`src/rtl/mem_arb_pkg.sv`:
```
// Shared types and constants for the IF/MEM single-port memory arbiter.
package mem_arb_pkg;
    typedef enum logic {IDLE, BUSY} state_t;
    typedef enum logic {OWN_IF, OWN_DM} owner_t;

    localparam int MEM_LAT_MAX = 15;
    localparam int LAT_CNT_W   = 4;

    // Out-of-range latencies are pulled into 1..MEM_LAT_MAX at elaboration.
    function automatic int clamp_lat(input int lat);
        if (lat < 1)
            return 1;
        else if (lat > MEM_LAT_MAX)
            return MEM_LAT_MAX;
        else
            return lat;
    endfunction
endpackage

```
`src/rtl/mem_arb_lat_cnt.sv`:
```
// Loadable latency up-counter; tc flags the last active cycle (count = LAT-1).
module mem_arb_lat_cnt
    import mem_arb_pkg::*;
#(
    parameter int LAT = 3
) (
    input  logic clk,
    input  logic reset,
    input  logic clear,
    input  logic en,
    output logic tc
);
    localparam logic [LAT_CNT_W-1:0] TC_VAL = LAT_CNT_W'(LAT - 1);

    logic [LAT_CNT_W-1:0] cnt;

    always_ff @(posedge clk) begin
        if (reset)
            cnt <= '0;
        else if (clear)
            cnt <= '0;
        else if (en)
            cnt <= cnt + 1'b1;
    end

    assign tc = en & (cnt == TC_VAL);
endmodule

```
`src/rtl/mem_port_arbiter.sv`:
```
// Fixed-priority (DM over IF) arbiter for one single-port memory with pipeline stall control.
// Optional wait-cycle perf counters are built when MEM_PORT_ARB_PERF_EN is defined.
module mem_port_arbiter
    import mem_arb_pkg::*;
#(
    parameter int MEM_LAT = 3,
    parameter int AW      = 32,
    parameter int DW      = 32
) (
    input  logic          Clk,
    input  logic          Reset,
    input  logic          if_req,
    input  logic [AW-1:0] if_addr,
    output logic          if_gnt,
    output logic          if_done,
    output logic [DW-1:0] if_rdata,
    input  logic          dm_req,
    input  logic          dm_we,
    input  logic [AW-1:0] dm_addr,
    input  logic [DW-1:0] dm_wdata,
    output logic          dm_gnt,
    output logic          dm_done,
    output logic [DW-1:0] dm_rdata,
    output logic          mem_en,
    output logic          mem_we,
    output logic [AW-1:0] mem_addr,
    output logic [DW-1:0] mem_wdata,
    input  logic [DW-1:0] mem_rdata,
    output logic          pc_write,
    output logic          if_id_write,
    output logic          pipe_stall,
    output logic [31:0]   perf_if_wait,
    output logic [31:0]   perf_dm_wait
);
    localparam int LAT = clamp_lat(MEM_LAT);

    state_t state, state_nxt;
    owner_t owner;
    logic   we_r;
    logic   grant;
    logic   busy;
    logic   last;
    logic   dm_busy, if_busy;

    always_ff @(posedge Clk) begin
        if (Reset)
            state <= IDLE;
        else
            state <= state_nxt;
    end

    // Grants are combinational in IDLE and suppressed while Reset is high.
    always_comb begin
        state_nxt = state;
        dm_gnt    = 1'b0;
        if_gnt    = 1'b0;
        case (state)
            IDLE: begin
                if (!Reset) begin
                    if (dm_req) begin
                        dm_gnt    = 1'b1;
                        state_nxt = BUSY;
                    end else if (if_req) begin
                        if_gnt    = 1'b1;
                        state_nxt = BUSY;
                    end
                end
            end
            BUSY:    if (last) state_nxt = IDLE;
            default: state_nxt = IDLE;
        endcase
    end

    assign grant = if_gnt | dm_gnt;
    assign busy  = (state == BUSY);

    mem_arb_lat_cnt #(.LAT(LAT)) u_lat_cnt (
        .clk   (Clk),
        .reset (Reset),
        .clear (grant),
        .en    (busy),
        .tc    (last)
    );

    always_ff @(posedge Clk) begin
        if (Reset) begin
            owner     <= OWN_IF;
            we_r      <= 1'b0;
            mem_addr  <= '0;
            mem_wdata <= '0;
            if_rdata  <= '0;
            dm_rdata  <= '0;
            if_done   <= 1'b0;
            dm_done   <= 1'b0;
        end else begin
            if_done <= 1'b0;
            dm_done <= 1'b0;
            if (dm_gnt) begin
                owner     <= OWN_DM;
                we_r      <= dm_we;
                mem_addr  <= dm_addr;
                mem_wdata <= dm_wdata;
            end else if (if_gnt) begin
                owner     <= OWN_IF;
                we_r      <= 1'b0;
                mem_addr  <= if_addr;
            end
            // Stores leave dm_rdata untouched; they still get a done pulse.
            if (last) begin
                if (owner == OWN_DM) begin
                    dm_done <= 1'b1;
                    if (!we_r)
                        dm_rdata <= mem_rdata;
                end else begin
                    if_done  <= 1'b1;
                    if_rdata <= mem_rdata;
                end
            end
        end
    end

    assign mem_en = busy;
    assign mem_we = busy & we_r;

    assign dm_busy     = (dm_req & ~dm_gnt) | (busy & (owner == OWN_DM));
    assign if_busy     = (if_req & ~if_gnt) | (busy & (owner == OWN_IF));
    assign pipe_stall  = dm_busy;
    assign pc_write    = ~(dm_busy | if_busy);
    assign if_id_write = ~(dm_busy | if_busy);

`ifdef MEM_PORT_ARB_PERF_EN
    logic [31:0] if_wait_q, dm_wait_q;

    always_ff @(posedge Clk) begin
        if (Reset) begin
            if_wait_q <= '0;
            dm_wait_q <= '0;
        end else begin
            if (if_req && !if_gnt && if_wait_q != 32'hFFFF_FFFF)
                if_wait_q <= if_wait_q + 32'd1;
            if (dm_req && !dm_gnt && dm_wait_q != 32'hFFFF_FFFF)
                dm_wait_q <= dm_wait_q + 32'd1;
        end
    end

    assign perf_if_wait = if_wait_q;
    assign perf_dm_wait = dm_wait_q;
`else
    assign perf_if_wait = 32'd0;
    assign perf_dm_wait = 32'd0;
`endif
endmodule
```
`config.mk`:
```
export PLATFORM = asap7
export DESIGN_NAME = mem_port_arbiter
export DESIGN_NICKNAME = d
export VERILOG_FILES = /design/src/rtl/mem_arb_pkg.sv /design/src/rtl/mem_arb_lat_cnt.sv /design/src/rtl/mem_port_arbiter.sv
export SDC_FILE = /design/constraint.sdc
export NUM_CORES = 1
export LEC_CHECK = 0
export BUFFER_PORTS_ARGS = -buffer_cell BUFx3_ASAP7_75t_R
export CORE_AREA = 1 1 16.9 17.1
export CORNER = WC
export CTS_CLUSTER_DIAMETER = 5
export DETAILED_ROUTE_END_ITERATION = 10
export DIE_AREA = 0 0 17.9 18.1
export PLACE_DENSITY = 0.69
export SLEW_MARGIN = 10
export SYNTH_ARGS = -nofsm -noshare
export SYNTH_HDL_FRONTEND = slang
export SYNTH_SLANG_ARGS = --single-unit
```
`constraint.sdc`:
```
# times in ps, capacitances in fF
create_clock -name Clk -period 850 [get_ports Clk]
set_clock_uncertainty 10 [all_clocks]
set_input_delay 127.5 -clock Clk [delete_from_list [all_inputs] [get_ports Clk]]
set_output_delay 127.5 -clock Clk [all_outputs]
set_load 5 [all_outputs]
```
==> flow_metrics.tcl, run 1 <==
set metrics [dict create \
    outcome "complete, no violations" \
    start_kind "flip-flop" \
    clock_sinks 137 \
    worstMarginPinSlew_ps 241 \
    path_class "reg2out" \
    wl_m4_um 398 \
    utilization_pct 47.5 \
    place_hpwl_um 1760 \
    crit_buf_inv 3 \
    nNetsFinal 1122 \
    ant_nets 0 \
    power_frac_comb_pct 16.0 \
    die_w_um 17.9 \
    cpMaxStageDelayCell "DFFHQNx1" \
    vias 7593 \
    p_clk_share_pct 44.9 \
    critPathTopFamily "buffers and inverters" \
    fin_crit_sh_pct 79.9 \
    htree_levels 4 \
    critPathMaxFanout 43 \
    regArea_um2 40.0 \
    fp.dieH_um 18.1 \
    synth_warnings 1 \
    cp_data_required_time_ps 713 \
    cap_viol_max_count 0 \
    synthXorXnorAreaFrac_pct 0.322 \
    routed_wl_um 2480 \
    tns_ps 0 \
    synth_area_um2 99.6 \
    grt_max_degree 82 \
    cts_setup_buffers 0 \
    multi_input_area_um2 36.5 \
    fp-row-count 59 \
    synth_seq_cells 137 \
    synthToLayoutAreaGrowth_pct 20.1 \
    p_sw_share_pct 25.8 \
    fmaxAchievable_mhz 1470 \
    clockBufferDepth 2 \
    cts_tree "built" \
    path_cells "INVx2 > OR4x1 > INVx1 > BUFx3" \
    overflow 0 \
    insertedDiodeCount 0 \
    ys_seq_area_share_pct 40.1 \
    fin_crit_ps 679 \
    synth-simple-area-share_pct 8.85 \
    post_cts_resize_count 0 \
    viasPerCell 6.78 \
    drt_iter0_drc 180 \
    hold_viol_final 0 \
    core_area_um2 252 \
    drt_first_pass_iters 3 \
    slew_viol_final 0 \
    dpl.cell_count 1088 \
    leakagePower_nw 1790 \
    p_sw_w 0.000107 \
    synthCells 826 \
    synth_compound_area_share_pct 27.3 \
    die-area_um2 324 \
    cts_buffers 17 \
    cts_hold_buf 0 \
    grt_pass1_wl_um 3710 \
    power.density_nw_per_um2 3450 \
    critical-path-max-stage-delay_ps 143 \
    setup_viol 0 \
    wl_m3_um 1010 \
    grt_pass1_vias 7111 \
    root_buffer "BUFx4" \
    synth_fa_ha_area_share_pct 0.132 \
    wl_m2_um 948 \
    gp_congestion 0.554 \
    port_buffers 269 \
    grt_util_all_layers_pct 8.99 \
    finalHoldWorstSlack_ps 23.1 \
    rsz0062_at_grt "false" \
    synth_comb_area_leader "compound AO/OA/AOI/OAI gates" \
    drive_gt1_share_pct 49.6 \
    drc 0 \
    holdCritPathClass "in2reg" \
    synth.distinct_cells 28 \
    avgSynthCellArea_um2 0.121 \
    io_pins 334 \
    final_cells 1120 \
    nFillCells 1294 \
    post_drt_wl_per_cell_um 2.21 \
    arrival_ps 541 \
    initial_utilization_pct 39.5 \
    clk_pin_slew_ps 25 \
    p_int_w 0.000304 \
    maxSlewHeadroom_pct 24.7 \
    clk_latency_ps 123 \
    seqPwrFrac_pct 39.0 \
    critical_path.endpoint_type "output port" \
    peakVddDrop_mv 1.46 \
]
[layout make-up]
type / instances / area share (%)
tap: 118 / 2.88
tie: 64 / 2.34
clock inverter: 8 / 0.610
timing repair buffer: 279 / 20.3
multi-input combinational: 353 / 30.5
clock buffer: 24 / 4.88
sequential: 137 / 33.4
inverter: 137 / 5.06
[cell usage after synthesis]
cell / count / share of area, %
AND2x2: 35 / 3.1
AND3x1: 3 / 0.26
AND4x1: 1 / 0.10
AND4x2: 1 / 0.12
AND5x1: 1 / 0.12
AO21x1: 129 / 11
AO22x1: 1 / 0.13
BUFx12f: 1 / 0.26
BUFx2: 157 / 11
BUFx3: 7 / 0.61
BUFx6f: 33 / 4.8
DFFHQNx1: 137 / 40
INVx1: 137 / 6.0
MAJx2: 1 / 0.13
NAND2x1: 2 / 0.18
NAND3x2: 1 / 0.29
NOR2x1: 4 / 0.35
NOR2x2: 1 / 0.15
OA211x2: 131 / 15
OA21x2: 3 / 0.31
OAI21x1: 2 / 0.23
OR2x6: 1 / 0.18
OR4x1: 1 / 0.10
OR4x2: 1 / 0.12
OR5x1: 27 / 3.2
OR5x2: 5 / 0.66
TIELOx1: 1 / 0.044
XOR2x2: 2 / 0.32
[cells in the final DEF (no fill, tap or decap)]
master | Yosys | layout
DFFHQNx2 | 0 | 1
OAI21x1 | 2 | 2
AO22x1 | 1 | 1
BUFx4 | 0 | 1
OR5x1 | 27 | 27
BUFx3 | 7 | 270
INVx3 | 0 | 5
OR4x1 | 1 | 1
OR5x2 | 5 | 5
MAJx2 | 1 | 1
OR4x2 | 1 | 1
BUFx10 | 0 | 17
NAND2x1 | 2 | 2
AND2x2 | 35 | 35
DFFHQNx1 | 137 | 136
XOR2x2 | 2 | 2
AND5x1 | 1 | 1
INVx2 | 0 | 2
NOR2x1 | 4 | 4
NOR2x2 | 1 | 1
AND3x1 | 3 | 3
AO21x1 | 129 | 129
TIELOx1 | 1 | 64
BUFx24 | 0 | 5
INVx5 | 0 | 2
OR2x6 | 1 | 1
AND4x1 | 1 | 1
OA21x2 | 3 | 3
INVx6 | 0 | 2
OA211x2 | 131 | 131
BUFx2 | 157 | 10
INVx1 | 137 | 134
NAND3x2 | 1 | 1
AND4x2 | 1 | 1
[final timing paths]
kind / from / slack (ps) / cells after the start / endpoint
worst max register to register: mem_en / 310 / 4 / mem_addr[16]
worst max-delay path: mem_en / 171 / 4 / if_gnt
worst min register to register: u_lat_cnt.cnt[3] / 96 / 1 / dm_done
worst min-delay path: dm_wdata[11] / 23 / 2 / mem_wdata[11]
[per-stage QoR]
stage	power, W	worst slack [ps]	cell area (um2)
floorplan	0.000216	346	102
global placement	0.000232	265	113
detailed placement	0.000232	269	113
CTS	0.000414	166	120
global route	0.000422	148	120
finish	0.000413	171	120
[state kept, by name, summed over array words and instances (netlist names)]
register,flops
dm_done,1
dm_rdata,32
if_done,1
if_rdata,32
mem_addr,32
mem_en,1
mem_wdata,32
owner,1
u_lat_cnt.cnt,4
we_r,1
[power by group through the flow]
stage / combinational [W] / sequential (W) / clock (W)
CTS: 0.0000664 / 0.000161 / 0.000187
finish: 0.0000663 / 0.000161 / 0.000186
global placement: 0.0000663 / 0.000166 / 0
floorplan: 0.0000511 / 0.000165 / 0
global route: 0.0000691 / 0.000161 / 0.000192
detailed placement: 0.0000662 / 0.000166 / 0
[worst register-to-register path, stage delays in order, from the launching register on]
cell and delay [ps]:
DFFHQNx1 138, INVx2 138, BUFx2 130, OA211x2 78
AO21x1 25
[cell families after synthesis]
| group | count (synthesis) |
|---|---|
| adder cells (fa/ha/maj) | 1 |
| flip-flops | 137 |
| other | 1 |
| buffers and inverters | 335 |
| AO/OA/AOI/OAI | 266 |
| AND/OR/NAND/NOR | 84 |
| XOR/XNOR | 2 |
[routing by layer]
metal / share of wire (%) / GRT usage (%)
M3: 41 / 15.4
M5: 4.8 / 2.67
M7: 0 / 0
M2: 38 / 20.1
M6: 0 / 0
M4: 16 / 6.54
Note: power is estimated with default switching activity, not from simulation.
==> inputs of run 2 (changes only) <==
==> constraint.sdc (replaced) <==
# times in ps, capacitances in fF
create_clock -name Clk -period 680 [get_ports Clk]
set_clock_uncertainty 10 [all_clocks]
set_input_delay 102 -clock Clk [delete_from_list [all_inputs] [get_ports Clk]]
set_output_delay 102 -clock Clk [all_outputs]
set_load 5 [all_outputs]
==> flow_metrics.tcl, run 2 (synthesis results as in run 1) <==
set metrics [dict create \
    vias 7820 \
    critPathTopFamily "buffers and inverters" \
    setup_viol 0 \
    critical-path-max-stage-delay_ps 141 \
    holdCritPathClass "in2reg" \
    initial_utilization_pct 39.5 \
    power.density_nw_per_um2 4080 \
    cpMaxStageDelayCell "DFFHQNx1" \
    tns_ps 0 \
    worstReg2RegStart "mem_en" \
    die_w_um 17.9 \
    cap_viol_max_count 0 \
    crit_buf_inv 3 \
    viasPerCell 6.75 \
    arrival_ps 451 \
    htree_levels 4 \
    io_pins 334 \
    leakagePower_nw 1830 \
    fmaxAchievable_mhz 1770 \
    utilization_pct 48.5 \
    slew_viol_final 0 \
    regArea_um2 40.0 \
    cts_hold_buf 33 \
    outcome "complete, no violations" \
    drc 0 \
    drt_iter0_drc 158 \
    hp-start "mem_rdata[27]" \
    path_class "reg2out" \
    post_drt_wl_per_cell_um 2.18 \
    critical_path.endpoint_type "output port" \
    cts_setup_buffers 0 \
    p_sw_share_pct 26.8 \
    r2r_setup_slack_ps 198 \
    cts_buffers 17 \
    fp-row-count 59 \
    start_kind "flip-flop" \
    seqPwrFrac_pct 40.2 \
    ant_nets 0 \
    worstSetupStartpoint "mem_en" \
    drt_first_pass_iters 4 \
    p_sw_w 0.000134 \
    clock_sinks 137 \
    fin_crit_sh_pct 82.9 \
    power_frac_comb_pct 17.4 \
    grt_util_all_layers_pct 9.22 \
    drive_gt1_share_pct 51.4 \
    final_cell_mix "271 x BUFx3, 136 x DFFHQNx1, 134 x INVx1, 131 x OA211x2, 129 x AO21x1" \
    die-area_um2 324 \
    grt_pass1_vias 7512 \
    grt_max_degree 61 \
    routed_wl_um 2530 \
    gp_congestion 0.564 \
    fin_area_um2 122 \
    clockBufferDepth 2 \
    overflow 0 \
    peakVddDrop_mv 1.81 \
    rsz0062_at_grt "false" \
    final_cells 1158 \
    grt_pass1_wl_um 3840 \
    clk_latency_ps 121 \
    critPathMaxFanout 21 \
    root_buffer "BUFx4" \
    nNetsFinal 1160 \
    maxSlewHeadroom_pct 17.9 \
    fp.dieH_um 18.1 \
    multi_input_area_um2 36.5 \
    p_int_w 0.000363 \
    worstMarginPinSlew_ps 263 \
    insertedDiodeCount 0 \
    power_w 0.000498 \
    p_clk_share_pct 42.4 \
    place_area_um2 113 \
    hold_viol_final 0 \
    synthToLayoutAreaGrowth_pct 22.7 \
    nFillCells 1313 \
    fin_crit_ps 563 \
    path_cells "INVx2 > BUFx2 > BUFx3" \
    post_cts_resize_count 0 \
    port_buffers 269 \
    cts_tree "built" \
    cp_data_required_time_ps 568 \
    core_area_um2 252 \
    place_hpwl_um 1790 \
    clk_pin_slew_ps 24 \
    dpl.cell_count 1091 \
    final_common_cell "BUFx3" \
]
## run 2: layout make-up
class | instances | area share [%]
clock buffers | 23 | 4.15
inverters | 137 | 4.95
clock inverters | 9 | 0.859
repair buffers | 317 | 22.4
tie cells | 64 | 2.29
well taps | 118 | 2.82
multi-input cells | 353 | 29.9
flip-flops and latches | 137 | 32.7
## run 2: power groups by stage
stage	sequential [W]	clock (W)	combinational [W]
3_5_place_dp	0.000207	0	0.0000838
4_1_cts	0.000200	0.000214	0.0000866
2_1_floorplan	0.000206	0	0.0000635
6_report	0.000200	0.000211	0.0000868
3_3_place_gp	0.000207	0	0.0000837
5_1_grt	0.000201	0.000220	0.0000906
## run 2: per-stage QoR
step	hold WS [ps]	setup slack (ps)
final	18.7	117
after global placement	104	170
after detailed placement	104	164
after floorplan	97.3	203
after global routing	9.49	93.8
after CTS	13.6	113
## run 2: worst paths after layout
path / to / cells past startpoint
worst max-delay path: mem_en / 3
worst max register to register: if_rdata[21] / 4
worst min-delay path: if_rdata[27] / 2
worst min register to register: dm_rdata[5] / 2
## run 2: worst reg2reg max path: cells and delay by family, from the launching register on
kind | cells | stage delay (ps)
AND/OR/NAND/NOR | 2 | 161
flip-flops | 1 | 147
AO/OA/AOI/OAI | 1 | 56
buffers and inverters | 1 | 85
## run 2: layer usage
layer  track usage, %  routed length (um)  up-vias
M6                  0                   0        0
M7                  0                   0        -
M5               3.00                 128        0
M4               6.29                 404      161
M2               20.0                 923     3988
M3               16.5                1070      671
M1                  -                   -     3000
==> inputs of run 3 (changes only) <==
--- a/config.mk
+++ b/config.mk
@@ -11,7 +11,7 @@
 export CTS_CLUSTER_DIAMETER = 5
 export DETAILED_ROUTE_END_ITERATION = 10
 export DIE_AREA = 0 0 17.9 18.1
-export PLACE_DENSITY = 0.69
+export PLACE_DENSITY = 0.71
 export SLEW_MARGIN = 10
 export SYNTH_ARGS = -nofsm -noshare
 export SYNTH_HDL_FRONTEND = slang
==> constraint.sdc (replaced) <==
# times in ps, capacitances in fF
create_clock -name Clk -period 462 [get_ports Clk]
set_clock_uncertainty 10 [all_clocks]
set_input_delay 69.3 -clock Clk [delete_from_list [all_inputs] [get_ports Clk]]
set_output_delay 69.3 -clock Clk [all_outputs]
set_load 5 [all_outputs]
==> flow_metrics.tcl, run 3 (synthesis results as in run 1) <==
set metrics [dict create \
    hp-start "mem_rdata[16]" \
    cap_viol_max_count 0 \
    grt_pass1_vias 7739 \
    hold_viol_final 0 \
    clockBufferDepth 2 \
    fp-row-count 59 \
    fin_crit_sh_pct 96.1 \
    drt_first_pass_iters 6 \
    overflow 0 \
    vias 8193 \
    holdCritPathClass "in2reg" \
    outcome "complete, no violations" \
    path_class "reg2reg" \
    setup_viol 0 \
    grt_max_degree 97 \
    place_hpwl_um 1800 \
    final_cells 1268 \
    rsz0062_at_grt "false" \
    gp_congestion 0.548 \
    wl_m4_um 402 \
    routed_wl_um 2570 \
    slew_viol_final 0 \
    port_buffers 269 \
    grt_util_all_layers_pct 9.44 \
    synthToLayoutAreaGrowth_pct 31.2 \
    seqPwrFrac_pct 38.3 \
    fmaxAchievable_mhz 2250 \
    clock_sinks 137 \
    worstReg2RegStart "mem_en" \
    fin_crit_ps 444 \
    leakagePower_nw 1950 \
    wl_m3_um 1090 \
    initial_utilization_pct 39.5 \
    drt_iter0_drc 185 \
    fp.dieH_um 18.1 \
    maxSlewHeadroom_pct 37.5 \
    final_common_cell "BUFx3" \
    hold_depth 3 \
    power.density_nw_per_um2 5880 \
    peakVddDrop_mv 2.43 \
    utilization_pct 51.9 \
    p_int_w 0.000567 \
    post_drt_wl_per_cell_um 2.03 \
    p_clk_share_pct 43.3 \
    die-area_um2 324 \
    grt_pass1_wl_um 3930 \
    die_w_um 17.9 \
    cts_tree "built" \
    dpl.cell_count 1100 \
    drc 0 \
    critical_path.endpoint_type "flip-flop" \
    cts_buffers 17 \
    insertedDiodeCount 0 \
    htree_levels 4 \
    clk_pin_slew_ps 24 \
    wl_m2_um 929 \
    power_frac_comb_pct 18.4 \
    worstMarginPinSlew_ps 200 \
    finalHoldWorstSlack_ps 9.83 \
    drive_gt1_share_pct 56.3 \
    ant_nets 0 \
    ff2ff_path_depth 5 \
    io_pins 334 \
    core_area_um2 252 \
    nNetsFinal 1270 \
    critPathMaxFanout 32 \
    tns_ps 0 \
    root_buffer "BUFx4" \
    p_sw_w 0.000200 \
    clk_latency_ps 122 \
    nFillCells 1269 \
    worstSetupStartpoint "mem_en" \
    p_sw_share_pct 26.0 \
    arrival_ps 533 \
    start_kind "flip-flop" \
    cp_data_required_time_ps 551 \
    final_cell_mix "275 x BUFx3, 148 x BUFx2, 135 x DFFHQNx1, 134 x INVx1, 131 x OA211x2" \
    viasPerCell 6.46 \
]
==> run 3: path summary, 6_finish.rpt <==
kind / end / slack, ps
setup / recovery: dm_rdata[27] / 18
hold / removal: if_rdata[16] / 10
setup reg to reg: dm_rdata[27] / 18
hold reg to reg: dm_done / 99
==> run 3: critical path, stage by stage, from the launching register on <==
cell and delay, ps:
DFFHQNx2 110, BUFx2 53, NOR2x2 40, AND5x1 69
BUFx3 70, OA211x2 61
==> run 3: per-layer routing <==
metal | GRT usage, % | up-vias | share of wire, %
M6 | 0 | 0 | 0
M1 | - | 3220 | -
M7 | 0 | - | 0
M5 | 3.66 | 0 | 5.9
M3 | 16.7 | 688 | 42
M4 | 6.11 | 174 | 16
M2 | 20.4 | 4111 | 36
==> run 3: power by group through the flow <==
stage | combinational, W | sequential, W | clock (W)
final | 0.000141 | 0.000294 | 0.000333
after global routing | 0.000147 | 0.000295 | 0.000346
after CTS | 0.000140 | 0.000294 | 0.000336
after detailed placement | 0.000124 | 0.000304 | 0
after global placement | 0.000124 | 0.000304 | 0
after floorplan | 0.0000929 | 0.000303 | 0
==> run 3: area by class of cell <==
cell class | count | area, um2 | area share [%]
tap | 118 | 3.44 | 2.63
clock inverter | 7 | 0.714 | 0.547
sequential | 137 | 40.0 | 30.6
inverter | 137 | 6.08 | 4.65
clock buffer | 25 | 5.72 | 4.37
multi-input combinational | 353 | 36.5 | 27.9
timing repair buffer | 427 | 35.4 | 27.1
tie | 64 | 2.80 | 2.14
==> run 3: through the flow <==
stage,setup WS [ps],power (W),area (um2)
after floorplan,17.8,0.000396,102
after global placement,49.4,0.000428,114
after detailed placement,46.5,0.000428,114
after CTS,4.43,0.000771,130
after global routing,1.25,0.000787,131
final,18.0,0.000769,131
==> run 3: timing repair <==
action                                  in CTS  in global routing
hold buffers                               131                  0
gates resized for setup                      6                  0
endpoints found under the setup margin       6                  3
endpoints found under the hold margin       99                  0
setup buffers                                1                  4
